**src/rtl/spi_flash_loader.sv**
```systemverilog
// Boot loader: drives an SPI controller's register port to stream a flash image
// (READ 0x03) into BRAM as little-endian 32-bit words, holding the CPU meanwhile.
module spi_flash_loader #(
  parameter logic [23:0] FLASH_ADDR = 24'h100000,
  parameter int          WORD_COUNT = 4096,
  parameter logic [31:0] CLK_DIV    = 32'd1
) (
  input  logic        CLK,
  input  logic        reset,
  output logic        spi_wen,
  output logic [31:0] spi_addr,
  output logic [31:0] spi_wdata,
  input  logic [31:0] spi_rdata,
  output logic [3:0]  mem_wen,
  output logic [11:0] mem_addr,
  output logic [31:0] mem_wdata,
  output logic        cpu_hold,
  output logic        done
);

  localparam logic [31:0] REG_TX   = 32'd0;
  localparam logic [31:0] REG_DIV  = 32'd4;
  localparam logic [31:0] REG_RX   = 32'd8;
  localparam logic [31:0] REG_BUSY = 32'd12;
  localparam logic [31:0] REG_CS   = 32'd16;
  localparam logic [12:0] LAST_WORD = 13'(WORD_COUNT - 1);

  typedef enum logic [3:0] {
    IDLE_CS, SET_DIV, CS_LOW, SEND, POLL, RX_ADDR, RX_CAP, MEM_WR, CS_HIGH, DONE
  } state_t;

  state_t      state_q, state_d;
  logic [2:0]  byte_cnt_q, byte_cnt_d;   // 0..3 header bytes, 4..7 dummy byte lanes
  logic [1:0]  poll_cnt_q, poll_cnt_d;
  logic [12:0] word_cnt_q, word_cnt_d;
  logic [31:0] word_q, word_d;
  logic [7:0]  tx_byte;

  logic        spi_wen_d, cpu_hold_d, done_d;
  logic [31:0] spi_addr_d, spi_wdata_d, mem_wdata_d;
  logic [3:0]  mem_wen_d;
  logic [11:0] mem_addr_d;

  logic unused_rdata;
  assign unused_rdata = ^spi_rdata[31:8];

  always_comb begin
    case (byte_cnt_q)
      3'd0:    tx_byte = 8'h03;
      3'd1:    tx_byte = FLASH_ADDR[23:16];
      3'd2:    tx_byte = FLASH_ADDR[15:8];
      3'd3:    tx_byte = FLASH_ADDR[7:0];
      default: tx_byte = 8'h00;
    endcase
  end

  // Each state computes the register-port values presented in the following cycle.
  always_comb begin
    state_d     = state_q;
    byte_cnt_d  = byte_cnt_q;
    poll_cnt_d  = poll_cnt_q;
    word_cnt_d  = word_cnt_q;
    word_d      = word_q;
    spi_wen_d   = 1'b0;
    spi_addr_d  = spi_addr;
    spi_wdata_d = spi_wdata;
    mem_wen_d   = 4'h0;
    mem_addr_d  = mem_addr;
    mem_wdata_d = mem_wdata;
    cpu_hold_d  = cpu_hold;
    done_d      = done;
    case (state_q)
      IDLE_CS: begin
        if (WORD_COUNT == 0) begin
          state_d    = DONE;
          cpu_hold_d = 1'b0;
          done_d     = 1'b1;
        end else begin
          spi_wen_d   = 1'b1;
          spi_addr_d  = REG_CS;
          spi_wdata_d = 32'd1;
          state_d     = SET_DIV;
        end
      end
      SET_DIV: begin
        spi_wen_d   = 1'b1;
        spi_addr_d  = REG_DIV;
        spi_wdata_d = CLK_DIV;
        state_d     = CS_LOW;
      end
      CS_LOW: begin
        spi_wen_d   = 1'b1;
        spi_addr_d  = REG_CS;
        spi_wdata_d = 32'd0;
        byte_cnt_d  = 3'd0;
        state_d     = SEND;
      end
      SEND: begin
        spi_wen_d   = 1'b1;
        spi_addr_d  = REG_TX;
        spi_wdata_d = {24'h0, tx_byte};
        poll_cnt_d  = 2'd0;
        state_d     = POLL;
      end
      POLL: begin
        // First two cycles here see read data for the write address; skip them.
        spi_addr_d = REG_BUSY;
        if (poll_cnt_q != 2'd2) begin
          poll_cnt_d = poll_cnt_q + 2'd1;
        end else if (!spi_rdata[0]) begin
          if (byte_cnt_q[2]) begin
            spi_addr_d = REG_RX;
            state_d    = RX_ADDR;
          end else begin
            byte_cnt_d = byte_cnt_q + 3'd1;
            state_d    = SEND;
          end
        end
      end
      RX_ADDR: begin
        spi_addr_d = REG_BUSY;
        state_d    = RX_CAP;
      end
      RX_CAP: begin
        word_d[{byte_cnt_q[1:0], 3'b000} +: 8] = spi_rdata[7:0];
        if (byte_cnt_q == 3'd7) begin
          mem_wen_d   = 4'hF;
          mem_addr_d  = word_cnt_q[11:0];
          mem_wdata_d = {spi_rdata[7:0], word_q[23:0]};
          byte_cnt_d  = 3'd4;
          state_d     = MEM_WR;
        end else begin
          byte_cnt_d = byte_cnt_q + 3'd1;
          state_d    = SEND;
        end
      end
      MEM_WR: begin
        word_cnt_d = word_cnt_q + 13'd1;
        if (word_cnt_q == LAST_WORD) begin
          spi_wen_d   = 1'b1;
          spi_addr_d  = REG_CS;
          spi_wdata_d = 32'd1;
          state_d     = CS_HIGH;
        end else begin
          state_d = SEND;
        end
      end
      CS_HIGH: begin
        cpu_hold_d = 1'b0;
        done_d     = 1'b1;
        state_d    = DONE;
      end
      DONE: begin
        cpu_hold_d = 1'b0;
        done_d     = 1'b1;
      end
      default: state_d = IDLE_CS;
    endcase
  end

  always_ff @(posedge CLK) begin
    if (reset) begin
      state_q    <= IDLE_CS;
      byte_cnt_q <= 3'd0;
      poll_cnt_q <= 2'd0;
      word_cnt_q <= 13'd0;
      word_q     <= 32'd0;
      spi_wen    <= 1'b0;
      spi_addr   <= 32'd0;
      spi_wdata  <= 32'd0;
      mem_wen    <= 4'h0;
      mem_addr   <= 12'd0;
      mem_wdata  <= 32'd0;
      cpu_hold   <= 1'b1;
      done       <= 1'b0;
    end else begin
      state_q    <= state_d;
      byte_cnt_q <= byte_cnt_d;
      poll_cnt_q <= poll_cnt_d;
      word_cnt_q <= word_cnt_d;
      word_q     <= word_d;
      spi_wen    <= spi_wen_d;
      spi_addr   <= spi_addr_d;
      spi_wdata  <= spi_wdata_d;
      mem_wen    <= mem_wen_d;
      mem_addr   <= mem_addr_d;
      mem_wdata  <= mem_wdata_d;
      cpu_hold   <= cpu_hold_d;
      done       <= done_d;
    end
  end

endmodule
```
**config.mk**
```make
export PLATFORM = ihp-sg13g2
export DESIGN_NAME = spi_flash_loader
export DESIGN_NICKNAME = d
export VERILOG_FILES = /design/src/rtl/spi_flash_loader.sv
export SDC_FILE = /design/constraint.sdc
export NUM_CORES = 1
export LEC_CHECK = 0
export BUFFER_PORTS_ARGS = -buffer_cell sg13g2_buf_4
export CORE_UTILIZATION = 34
export DETAILED_ROUTE_END_ITERATION = 16
export HOLD_SLACK_MARGIN = 0.15
export PLACE_DENSITY = 0.55
export SLEW_MARGIN = 20
export SYNTH_ARGS = -nofsm -noshare
export SYNTH_HDL_FRONTEND = slang
export SYNTH_SLANG_ARGS = --single-unit
```
**constraint.sdc**
```tcl
create_clock -name CLK -period 3.15 [get_ports CLK]
set_clock_uncertainty 0.15 [all_clocks]
set_input_delay 0.1575 -clock CLK [delete_from_list [all_inputs] [get_ports CLK]]
set_output_delay 0.1575 -clock CLK [all_outputs]
set_load 0.02 [all_outputs]
```
==> out/summary.txt, run 1 <==
share of final-layout standard cells stronger than drive strength 1 - 22.8%
drc violations - 0
Register-to-Register Setup Slack - 1120 ps
total global routing track utilization - 5.86%
net count reported at finish - 780
number of different library cells in the post-synthesis netlist - 34
final hold violation count - 0
class of the most critical setup path - register to register
vertical die dimension - 199 µm
Metal2 Wirelength - 9.74 mm
Metal3 layer wire length in the routed design - 6.78 mm
num ports - 149
slew at the pin closest to its max-slew limit - 443 ps
Fill cells - 1,557
FF-to-FF path depth - 7
final critical-path share of the clock period - 64.5%
cts hold-fix bufs - 20
cell depth of the worst min-delay path - 2
relative area change from synthesis to final layout - 28.9%
multi-input gate area in the final layout - 3320 µm²
standard cell core area - 25,900 µm²
Final Wtd Congestion - 0.535
nature of the critical path startpoint - register
initial DRC count - 113
HPWL Detailed - 13.4 mm
number of gates resized after CTS - 0
highest clock rate - 0.492 GHz
clock-pin transition on the worst setup and hold timing paths - 30 ps
count of buffers from port buffering - 66
Max rail drop VDD - 10.5 mV
final slew viol count - 0
Synthesis Warnings - 1
leakage power summed over all cells - 949 nW
global-route congestion overflow total - 0
synthesized area per cell - 16.9 µm²
number of nets with antenna violations after routing - 0
average wire per standard cell - 22.3 µm
Initial DRT Pass Iterations - 4
number of max-fanout violations in the final report - 1
run status - finished, violations left
CP bufs+invs - 2
std cell rows - 42
Tapcells - 0
cells after synthesis - 541
wire length of the first global-routing pass - 26.3 mm
crit path max-delay cell type - sg13g2_nor4_2
Critical Path Max Stage Delay - 370 ps
maximum net fanout on the critical path - 8
clock tree sinks - 100
number of setup violations in the final report - 0
cell at the root of the clock tree - sg13g2_buf_8
worst min-delay path class - register to register
WL final - 16.9 mm
DIE AREA - 39,500 µm²
clock latency of the later-clocked register in the worst-skew pair - 300 ps
TritonCTS Buffers - 17
Starting Density - 35.2%
max capacitance violation total - 0
TritonCTS clock tree - built
Power Density - 257 nW/µm²
number of synthesized register bits - 100
shortest clock period the worst path allows after layout - 2030 ps
setup_tns - 0 ps
number of post-CTS setup repair buffers - 0
mapped cell area - 9120 µm²
number of antenna violations at the first check in global routing - 0
cell count along the critical path - 7
RSZ-0062 raised after global routing - no
largest net degree at the start of global routing - 17
Final Total Pwr - 0.00303 W
worst endpoint required time - 3170 ps
area taken by flip-flops and latches - 4900 µm²
worst-case headroom to the max-slew limit - 82.3%
number of global-route vias before repair - 4,016
portion of synthesized cell area occupied by the leading cell type - 53.7%
violated checks - fanout limit
H-Tree Depth - 4
arrival time at the worst endpoint - 2050 ps
number of vias per cell after detailed routing - 4.95
CTS max path bufs - 2
count of vias placed by the detailed router - 3,739
sequential share of the synthesized area - 53.7%
Critical Path Sink Type - register
ANT cells - 0
overall die width - 199 µm
largest area contributor in the synthesized netlist - sg13g2_dfrbpq_1
largest cells by area after synthesis - sg13g2_dfrbpq_1, sg13g2_nand2_1, sg13g2_a21oi_2
crit-path leading delay family - simple AND/OR/NAND/NOR gates
worst-path cell chain - or2_1 > or2_1 > nor4_2 > buf_1 > buf_1 > nand2_2 > a21oi_2
WL Metal4 - 320 µm
## area by class of cell
| type | instances | share of cell area, % |
|---|---|---|
| Tie cell | 158 | 9.75 |
| Clock inverter | 12 | 0.555 |
| Timing Repair Buffer | 118 | 12.9 |
| Sequential cell | 100 | 41.7 |
| Multi-Input combinational cell | 340 | 28.3 |
| Inverter | 11 | 0.509 |
| Clock buffer | 17 | 6.37 |
## cells in the mapped netlist (all sizes together)
cell,count
nand2b,4
nor4,4
a22oi,2
a21oi,81
and4,1
nand4,8
tielo,1
dfrbpq,100
nor2,32
or2,5
xor2,9
buf,88
and3,1
nand2,151
nor2b,3
xnor2,4
inv,11
nor3,10
a221oi,3
and2,2
nand3,5
nand3b,1
tiehi,1
o21ai,8
a21o,6
## cell usage in the layout, fill, tap and decap left out, drive strengths merged, types with 9 or more instances in the layout
master	Yosys	layout
nand2	151	151
buf	88	115
dfrbpq	100	100
tiehi	1	100
a21oi	81	81
tielo	1	58
nor2	32	32
inv	11	23
dlygate4sd3	0	20
nor3	10	10
xor2	9	9
## state kept, by name, indices dropped and copies added, names as in the netlist, 2 cells and up
name	cells
word_cnt_q	13
spi_addr	3
mem_wdata	32
word_q	24
state_q	4
poll_cnt_q	2
byte_cnt_q	3
spi_wdata	3
mem_addr	12
## worst paths after layout
| check | start | end |
|---|---|---|
| max | state_q[0] | mem_wdata[8] |
| min | word_q[17] | mem_wdata[17] |
| max reg2reg | state_q[0] | mem_wdata[8] |
| min reg2reg | word_q[17] | mem_wdata[17] |
## metal layers
metal	share of wire [%]	track usage, %
Metal3	40	8.86
Metal2	58	15.2
Metal5	0.16	0
Metal4	1.9	0.0449
## cell families (layout without fill, tap and decap cells)
| kind of cell | Yosys count | count (layout) | synth area share (%) |
|---|---|---|---|
| buffers and inverters | 99 | 158 | 9.69 |
| AO/OA/AOI/OAI | 100 | 100 | 12.9 |
| AND/OR/NAND/NOR | 227 | 227 | 21.5 |
| flip-flops | 100 | 100 | 53.7 |
| other | 2 | 158 | 0.159 |
| XOR/XNOR | 13 | 13 | 2.07 |
## stage by stage
step	hold WS (ps)	util (%)	cells	worst slack, ps	instance area [µm²]
3_5_place_dp	137	41.0	707	1090	10600
6_report	145	45.4	756	1120	11800
5_1_grt	157	45.4	756	944	11800
3_3_place_gp	135	41.0	707	1090	10600
2_1_floorplan	107	-	697	1900	10300
4_1_cts	150	45.4	756	1080	11800
## report_power, final
group	switching (W)	internal, W
Clock	0.000388	0.000772
Sequential	0.00000797	0.00173
Combinational	0.0000924	0.0000337
Total	0.000488	0.00254
## tightest hold or removal path, cell delays in order, from the launching register on
cell and delay (ps):
sg13g2_dfrbpq_1 180, sg13g2_nand2_2 40, sg13g2_a21oi_2 40
(Power assumes the default switching activity.)
==> run 2, diff against run 1 <==
- ABC_AREA: default -> 1
- PLACE_DENSITY: 0.55 -> 0.58
- clock period: 3.15 -> 1.75 ns (I/O delays scaled with it)
==> run 2 against run 1 <==
Worst setup slack got worse by 1000 ps; largest cell class unchanged; largest power group unchanged; via count increased by 2.8%; non-clock buffer count up 37; cell area is 0.17% higher; critical endpoint is now word_q[10]; utilization grew 3.0 points; first-iteration DRC count rose by 63%; the run still ends with fanout limit unresolved.
==> out/summary.txt, run 2 <==
run status - finished, violations left
violated checks - fanout limit
CTS max path bufs - 2
worst hold slack - 144 ps
TritonCTS clock tree - built
nature of the critical path startpoint - register
cells after synthesis - 550
DIE AREA - 37,100 µm²
largest area contributor in the synthesized netlist - sg13g2_dfrbpq_1
leading cell type in the layout, fill and taps excluded - sg13g2_inv_1
average wire per standard cell - 20.2 µm
WL final - 16.2 mm
number of nets with antenna violations after routing - 0
largest registers - mem_wdata: 32 flops, word_q: 24 flops, word_cnt_q: 13 flops
ANT cells - 0
cell at the root of the clock tree - sg13g2_buf_8
internal cell power - 0.00480 W
number of post-CTS setup repair buffers - 0
worst-case headroom to the max-slew limit - 91.1%
leakage power summed over all cells - 858 nW
maximum net fanout on the critical path - 6
Metal2 Wirelength - 8.19 mm
CP bufs+invs - 3
number of cells in the finished layout apart from fillers - 805
count of buffers from port buffering - 66
WL Metal4 - 321 µm
timing endpoint of the critical path - word_q[10]
Final Total Pwr - 0.00590 W
Critical Path Max Stage Delay - 380 ps
number of antenna violations at the first check in global routing - 0
Worst setup startpoint - state_q[2]
Worst R2R End - word_q[10]
worst min-delay path class - register to register
TritonCTS Buffers - 17
overall die width - 193 µm
final hold violation count - 0
net count reported at finish - 829
class of the most critical setup path - register to register
number of different library cells in the post-synthesis netlist - 25
slew at the pin closest to its max-slew limit - 224 ps
largest cells by area after synthesis - sg13g2_dfrbpq_1, sg13g2_a21oi_1, sg13g2_o21ai_1
Final Util - 48.4%
top flip-flop cell by instance count after synthesis - sg13g2_dfrbpq_1
crit-path leading delay family - buffers and inverters
sequential share of the synthesized area - 58.1%
Net Switching - 0.00111 W
Tapcells - 0
number of max-fanout violations in the final report - 1
most frequent cell after synthesis - sg13g2_dfrbpq_1
commonest cells after routing, fill and taps aside - sg13g2_inv_1, sg13g2_dfrbpq_1, sg13g2_tiehi
total global routing track utilization - 6.06%
Starting Density - 34.7%
crit path max-delay cell type - sg13g2_dlygate4sd3_1
global-route congestion overflow total - 0
final critical-path share of the clock period - 95.8%
vertical die dimension - 193 µm
clock-pin transition on the worst setup and hold timing paths - 30 ps
Register-to-Register Setup Slack - 70 ps
register bank with the most flops - mem_wdata
largest net degree at the start of global routing - 17
num ports - 149
worst-path cell chain - nand2_2 > nor2_1 > inv_1 > nor2_2 > nand2_2 > buf_1 > o21ai_1 > a21oi_1 > dlygate4sd3_1
synth cell count leaders - sg13g2_dfrbpq_1, sg13g2_inv_1, sg13g2_a21oi_1, sg13g2_o21ai_1, sg13g2_buf_1
share of final-layout standard cells stronger than drive strength 1 - 12.0%
sequential fraction of design power - 55.7%
number of synthesized register bits - 100
area taken by flip-flops and latches - 4900 µm²
clock latency of the later-clocked register in the worst-skew pair - 310 ps
Metal3 layer wire length in the routed design - 7.72 mm
max capacitance violation total - 0
switching power share of the total - 18.8%
Synthesis Warnings - 1
Initial DRT Pass Iterations - 5
H-Tree Depth - 4
top layer in use - Metal4
Final Wtd Congestion - 0.588
Fill cells - 1,430
std cell rows - 41
origin of the critical flop-to-flop path - state_q[2]
number of vias per cell after detailed routing - 4.77
Critical Path Sink Type - register
FF-to-FF path depth - 9
highest clock rate - 0.597 GHz
initial DRC count - 184
arrival time at the worst endpoint - 1720 ps
Power Density - 501 nW/µm²
worst hold start - mem_addr[3]
relative area change from synthesis to final layout - 39.6%
drc violations - 0
worst endpoint required time - 1790 ps
portion of synthesized cell area occupied by the leading cell type - 58.1%
RSZ-0062 raised after global routing - yes
mapped cell area - 8440 µm²
shortest clock period the worst path allows after layout - 1680 ps
synthesized area per cell - 15.3 µm²
cell occurring most often along the worst timing path - sg13g2_nand2_2
logic gate share of total power - 8.9%
wire length of the first global-routing pass - 25.8 mm
clock tree sinks - 100
flip-flop count of the largest register, all copies and words added - 32
multi-input gate area in the final layout - 2350 µm²
final slew viol count - 0
fraction of power consumed by the clock network - 35.4%
HPWL Detailed - 12.5 mm
Placed Cells - 729
cell count along the critical path - 9
number of setup violations in the final report - 0
count of vias placed by the detailed router - 3,842
number of global-route vias before repair - 4,186
Max rail drop VDD - 5.82 mV
standard cell core area - 24,300 µm²
==> run 2: worst register-to-register path, stage delays in order (launching register included) <==
cell	delay, ps
sg13g2_dfrbpq_1	210
sg13g2_nand2_2	120
sg13g2_nor2_1	100
sg13g2_inv_1	60
sg13g2_nor2_2	140
sg13g2_nand2_2	120
sg13g2_buf_1	150
sg13g2_o21ai_1	100
sg13g2_a21oi_1	50
sg13g2_dlygate4sd3_1	380
==> run 2: through the flow <==
step / TNS, ps / setup WS (ps) / cell area, µm²
6_report: 0 / 74.2 / 11800
5_1_grt: -6.63 / -6.63 / 11800
4_1_cts: 0 / 50.3 / 11800
3_5_place_dp: 0 / 179 / 10200
3_3_place_gp: 0 / 214 / 10200
2_1_floorplan: 0 / 494 / 9570
==> run 2: power groups by stage <==
| stage | Combinational (W) | Sequential (W) | Clock, W |
|---|---|---|---|
| after floorplan | 0.000346 | 0.00333 | 0 |
| after global placement | 0.000489 | 0.00331 | 0 |
| after detailed placement | 0.000495 | 0.00332 | 0 |
| after CTS | 0.000519 | 0.00329 | 0.00213 |
| after global routing | 0.000596 | 0.00329 | 0.00224 |
| final | 0.000526 | 0.00329 | 0.00209 |
==> run 2: metal layers <==
| metal | vias up | global-route usage [%] |
|---|---|---|
| Metal1 | 2131 | - |
| Metal2 | 1658 | 14.4 |
| Metal3 | 53 | 10.2 |
| Metal4 | 0 | 0.0844 |
| Metal5 | - | 0 |
==> run 2: worst min-delay path by stage <==
| stage | end | slack (ps) | cells after the start |
|---|---|---|---|
| 2_1_floorplan | word_q[0] | 80 | 2 |
| 3_3_place_gp | done | 100 | 2 |
| 3_5_place_dp | done | 110 | 2 |
| 4_1_cts | mem_addr[7] | 150 | 2 |
| 5_1_grt | mem_wdata[17] | 160 | 2 |
| 6_report | mem_addr[3] | 140 | 2 |
==> run 2: cell families after synthesis <==
family | after synthesis | synth area share [%]
AO/OA/AOI/OAI | 166 | 18.1
buffers and inverters | 182 | 13.9
flip-flops | 100 | 58.1
other | 2 | 0.172
AND/OR/NAND/NOR | 100 | 9.78
==> run 2: layout make-up <==
cell class,count,area share (%)
clock inverters,12,0.555
tie cells,158,9.74
multi-input cells,266,20.0
clock buffers,17,6.36
inverters,97,4.50
repair buffers,155,17.3
flip-flops and latches,100,41.6
==> run 2: repair_timing <==
action	in CTS	in global routing
setup endpoints to repair	0	1
hold endpoints to repair	72	0
resized for setup	0	1
hold buffers	47	0
==> run 3, diff against run 2 <==
- BUFFER_PORTS_ARGS: -buffer_cell sg13g2_buf_4 -> default
- DONT_BUFFER_PORTS: default -> 1
- PLACE_DENSITY: 0.58 -> 0.49
- SLEW_MARGIN: 20 -> 15
- clock period: 1.75 -> 2 ns (I/O delays scaled with it)
==> run 3 against run 2 <==
The run still ends with fanout limit unresolved; die area is the same; register-to-register slack gained 190 ps; total power shrank 14%; global-route usage shrank 0.52 points; sequential cell count is the same; utilization shrank 5.7 points; cell area shrank 12%; worst hold slack lost 2.4 ps; clock power shrank 13%; critical path type unchanged; highest routed layer unchanged.
==> out/summary.txt, run 3 (synthesis gave the netlist of run 2 again) <==
TritonCTS Buffers - 17
Non-Filler Cell Area, Final - 10,400 µm²
switching power share of the total - 18.5%
internal cell power - 0.00415 W
worst-case headroom to the max-slew limit - 86.1%
sequential fraction of design power - 57.1%
RSZ-0062 raised after global routing - no
run status - finished, violations left
worst endpoint required time - 2030 ps
Tapcells - 0
largest net degree at the start of global routing - 27
clock-pin transition on the worst setup and hold timing paths - 30 ps
highest clock rate - 0.574 GHz
maximum net fanout on the critical path - 8
cell at the root of the clock tree - sg13g2_buf_8
flip-flop count of the largest register, all copies and words added - 32
Register-to-Register Setup Slack - 260 ps
Metal3 layer wire length in the routed design - 7.33 mm
wire length of the first global-routing pass - 23.2 mm
TritonCTS clock tree - built
overall die width - 193 µm
HPWL Detailed - 11.8 mm
global-route congestion overflow total - 0
violated checks - fanout limit
Critical Path Max Stage Delay - 380 ps
number of setup violations in the final report - 0
CP bufs+invs - 3
Net Switching - 0.000941 W
leakage power summed over all cells - 910 nW
largest registers - mem_wdata: 32 flops, word_q: 24 flops, word_cnt_q: 13 flops
commonest cells after routing, fill and taps aside - sg13g2_inv_1, sg13g2_dfrbpq_1, sg13g2_tiehi
Initial DRT Pass Iterations - 6
cell occurring most often along the worst timing path - sg13g2_nand2_2
setup_tns - 0 ps
final critical-path share of the clock period - 87.0%
Metal2 Wirelength - 7.59 mm
standard cell core area - 24,300 µm²
worst min-delay path class - register to register
DIE AREA - 37,100 µm²
Critical Path Sink Type - register
total global routing track utilization - 5.54%
count of buffers from port buffering - 0
drc violations - 0
WL Metal4 - 118 µm
average wire per standard cell - 21.1 µm
std cell rows - 41
slew at the pin closest to its max-slew limit - 347 ps
count of vias placed by the detailed router - 3,463
clock latency of the later-clocked register in the worst-skew pair - 300 ps
Final Wtd Congestion - 0.568
ANT cells - 0
Max rail drop VDD - 3.90 mV
number of nets with antenna violations after routing - 0
Power Density - 490 nW/µm²
relative area change from synthesis to final layout - 23.2%
register bank with the most flops - mem_wdata
leading cell type in the layout, fill and taps excluded - sg13g2_inv_1
number of vias per cell after detailed routing - 4.86
clock tree sinks - 100
final hold violation count - 0
WL final - 15.0 mm
H-Tree Depth - 4
max capacitance violation total - 0
number of global-route vias before repair - 3,703
logic gate share of total power - 7.4%
num ports - 149
CTS max path bufs - 2
number of antenna violations at the first check in global routing - 0
Fill cells - 1,513
nature of the critical path startpoint - register
crit-path leading delay family - buffers and inverters
initial DRC count - 120
share of final-layout standard cells stronger than drive strength 1 - 4.35%
fraction of power consumed by the clock network - 35.6%
final slew viol count - 0
vertical die dimension - 193 µm
net count reported at finish - 737
placement-stage cell area - 9210 µm²
number of max-fanout violations in the final report - 1
class of the most critical setup path - register to register
worst-path cell chain - nand2_2 > nor2_1 > inv_1 > nor2_2 > nand2_2 > buf_1 > o21ai_1 > a21oi_1 > dlygate4sd3_1
arrival time at the worst endpoint - 1770 ps
crit path max-delay cell type - sg13g2_dlygate4sd3_1
shortest clock period the worst path allows after layout - 1740 ps
Starting Density - 34.7%
Final Util - 42.7%
[run 3: changes by cell type in the layout (fill, tap and decap cells not counted), sizes merged]
cell / before / now
dlygate4sd3: 47 / 21
buf: 125 / 59
[run 3: final cells by class]
cell class                 instances  area [µm²]  area share, %
sequential                       100        4900           47.1
tie                              158        1150           11.0
clock inverter                    12        65.3          0.628
multi-input combinational        266        2350           22.6
clock buffer                      17         749           7.21
inverter                          97         530           5.10
timing repair buffer              63         655           6.30
[run 3: stage by stage]
stage               hold slack (ps)  setup slack (ps)  std cells  power (W)
finish                          142               259        713    0.00509
global route                    163              73.6        713    0.00529
CTS                             150               179        709    0.00514
detailed placement             16.1               344        659    0.00327
global placement               15.2               383        659    0.00327
floorplan                      91.0               744        706    0.00321
[run 3: path summary, 6_finish.rpt]
kind / start / endpoint / cells past startpoint
setup / recovery: state_q[2] / word_q[5] / 9
hold / removal: word_q[17] / word_q[17] / 2
setup reg to reg: state_q[2] / word_q[5] / 9
hold reg to reg: word_q[17] / word_q[17] / 2
[run 3: power groups by stage]
stage / clock [W] / sequential [W] / combinational (W)
floorplan: 0 / 0.00291 / 0.000303
global placement: 0 / 0.00294 / 0.000334
detailed placement: 0 / 0.00294 / 0.000336
CTS: 0.00186 / 0.00291 / 0.000367
global route: 0.00194 / 0.00292 / 0.000432
finish: 0.00181 / 0.00291 / 0.000375
[run 3: timing repair]
item | CTS | global route
hold endpoints to repair | 69 | 0
gates resized for setup | 0 | 0
hold buffers | 21 | 0
setup buffers | 0 | 0
[run 3: metal layers]
metal	track usage [%]	part of all wire (%)
Metal2	12.7	50
Metal3	9.68	49
Metal4	0	0.78
Metal5	0	0
[run 3: worst reg2reg max path: stages, from the launching register on]
cell and delay [ps]:
sg13g2_dfrbpq_1 220, sg13g2_nand2_2 110, sg13g2_nor2_1 100, sg13g2_inv_1 70, sg13g2_nor2_2 130, sg13g2_nand2_2 140, sg13g2_buf_1 170, sg13g2_o21ai_1 110
sg13g2_a21oi_1 50, sg13g2_dlygate4sd3_1 380
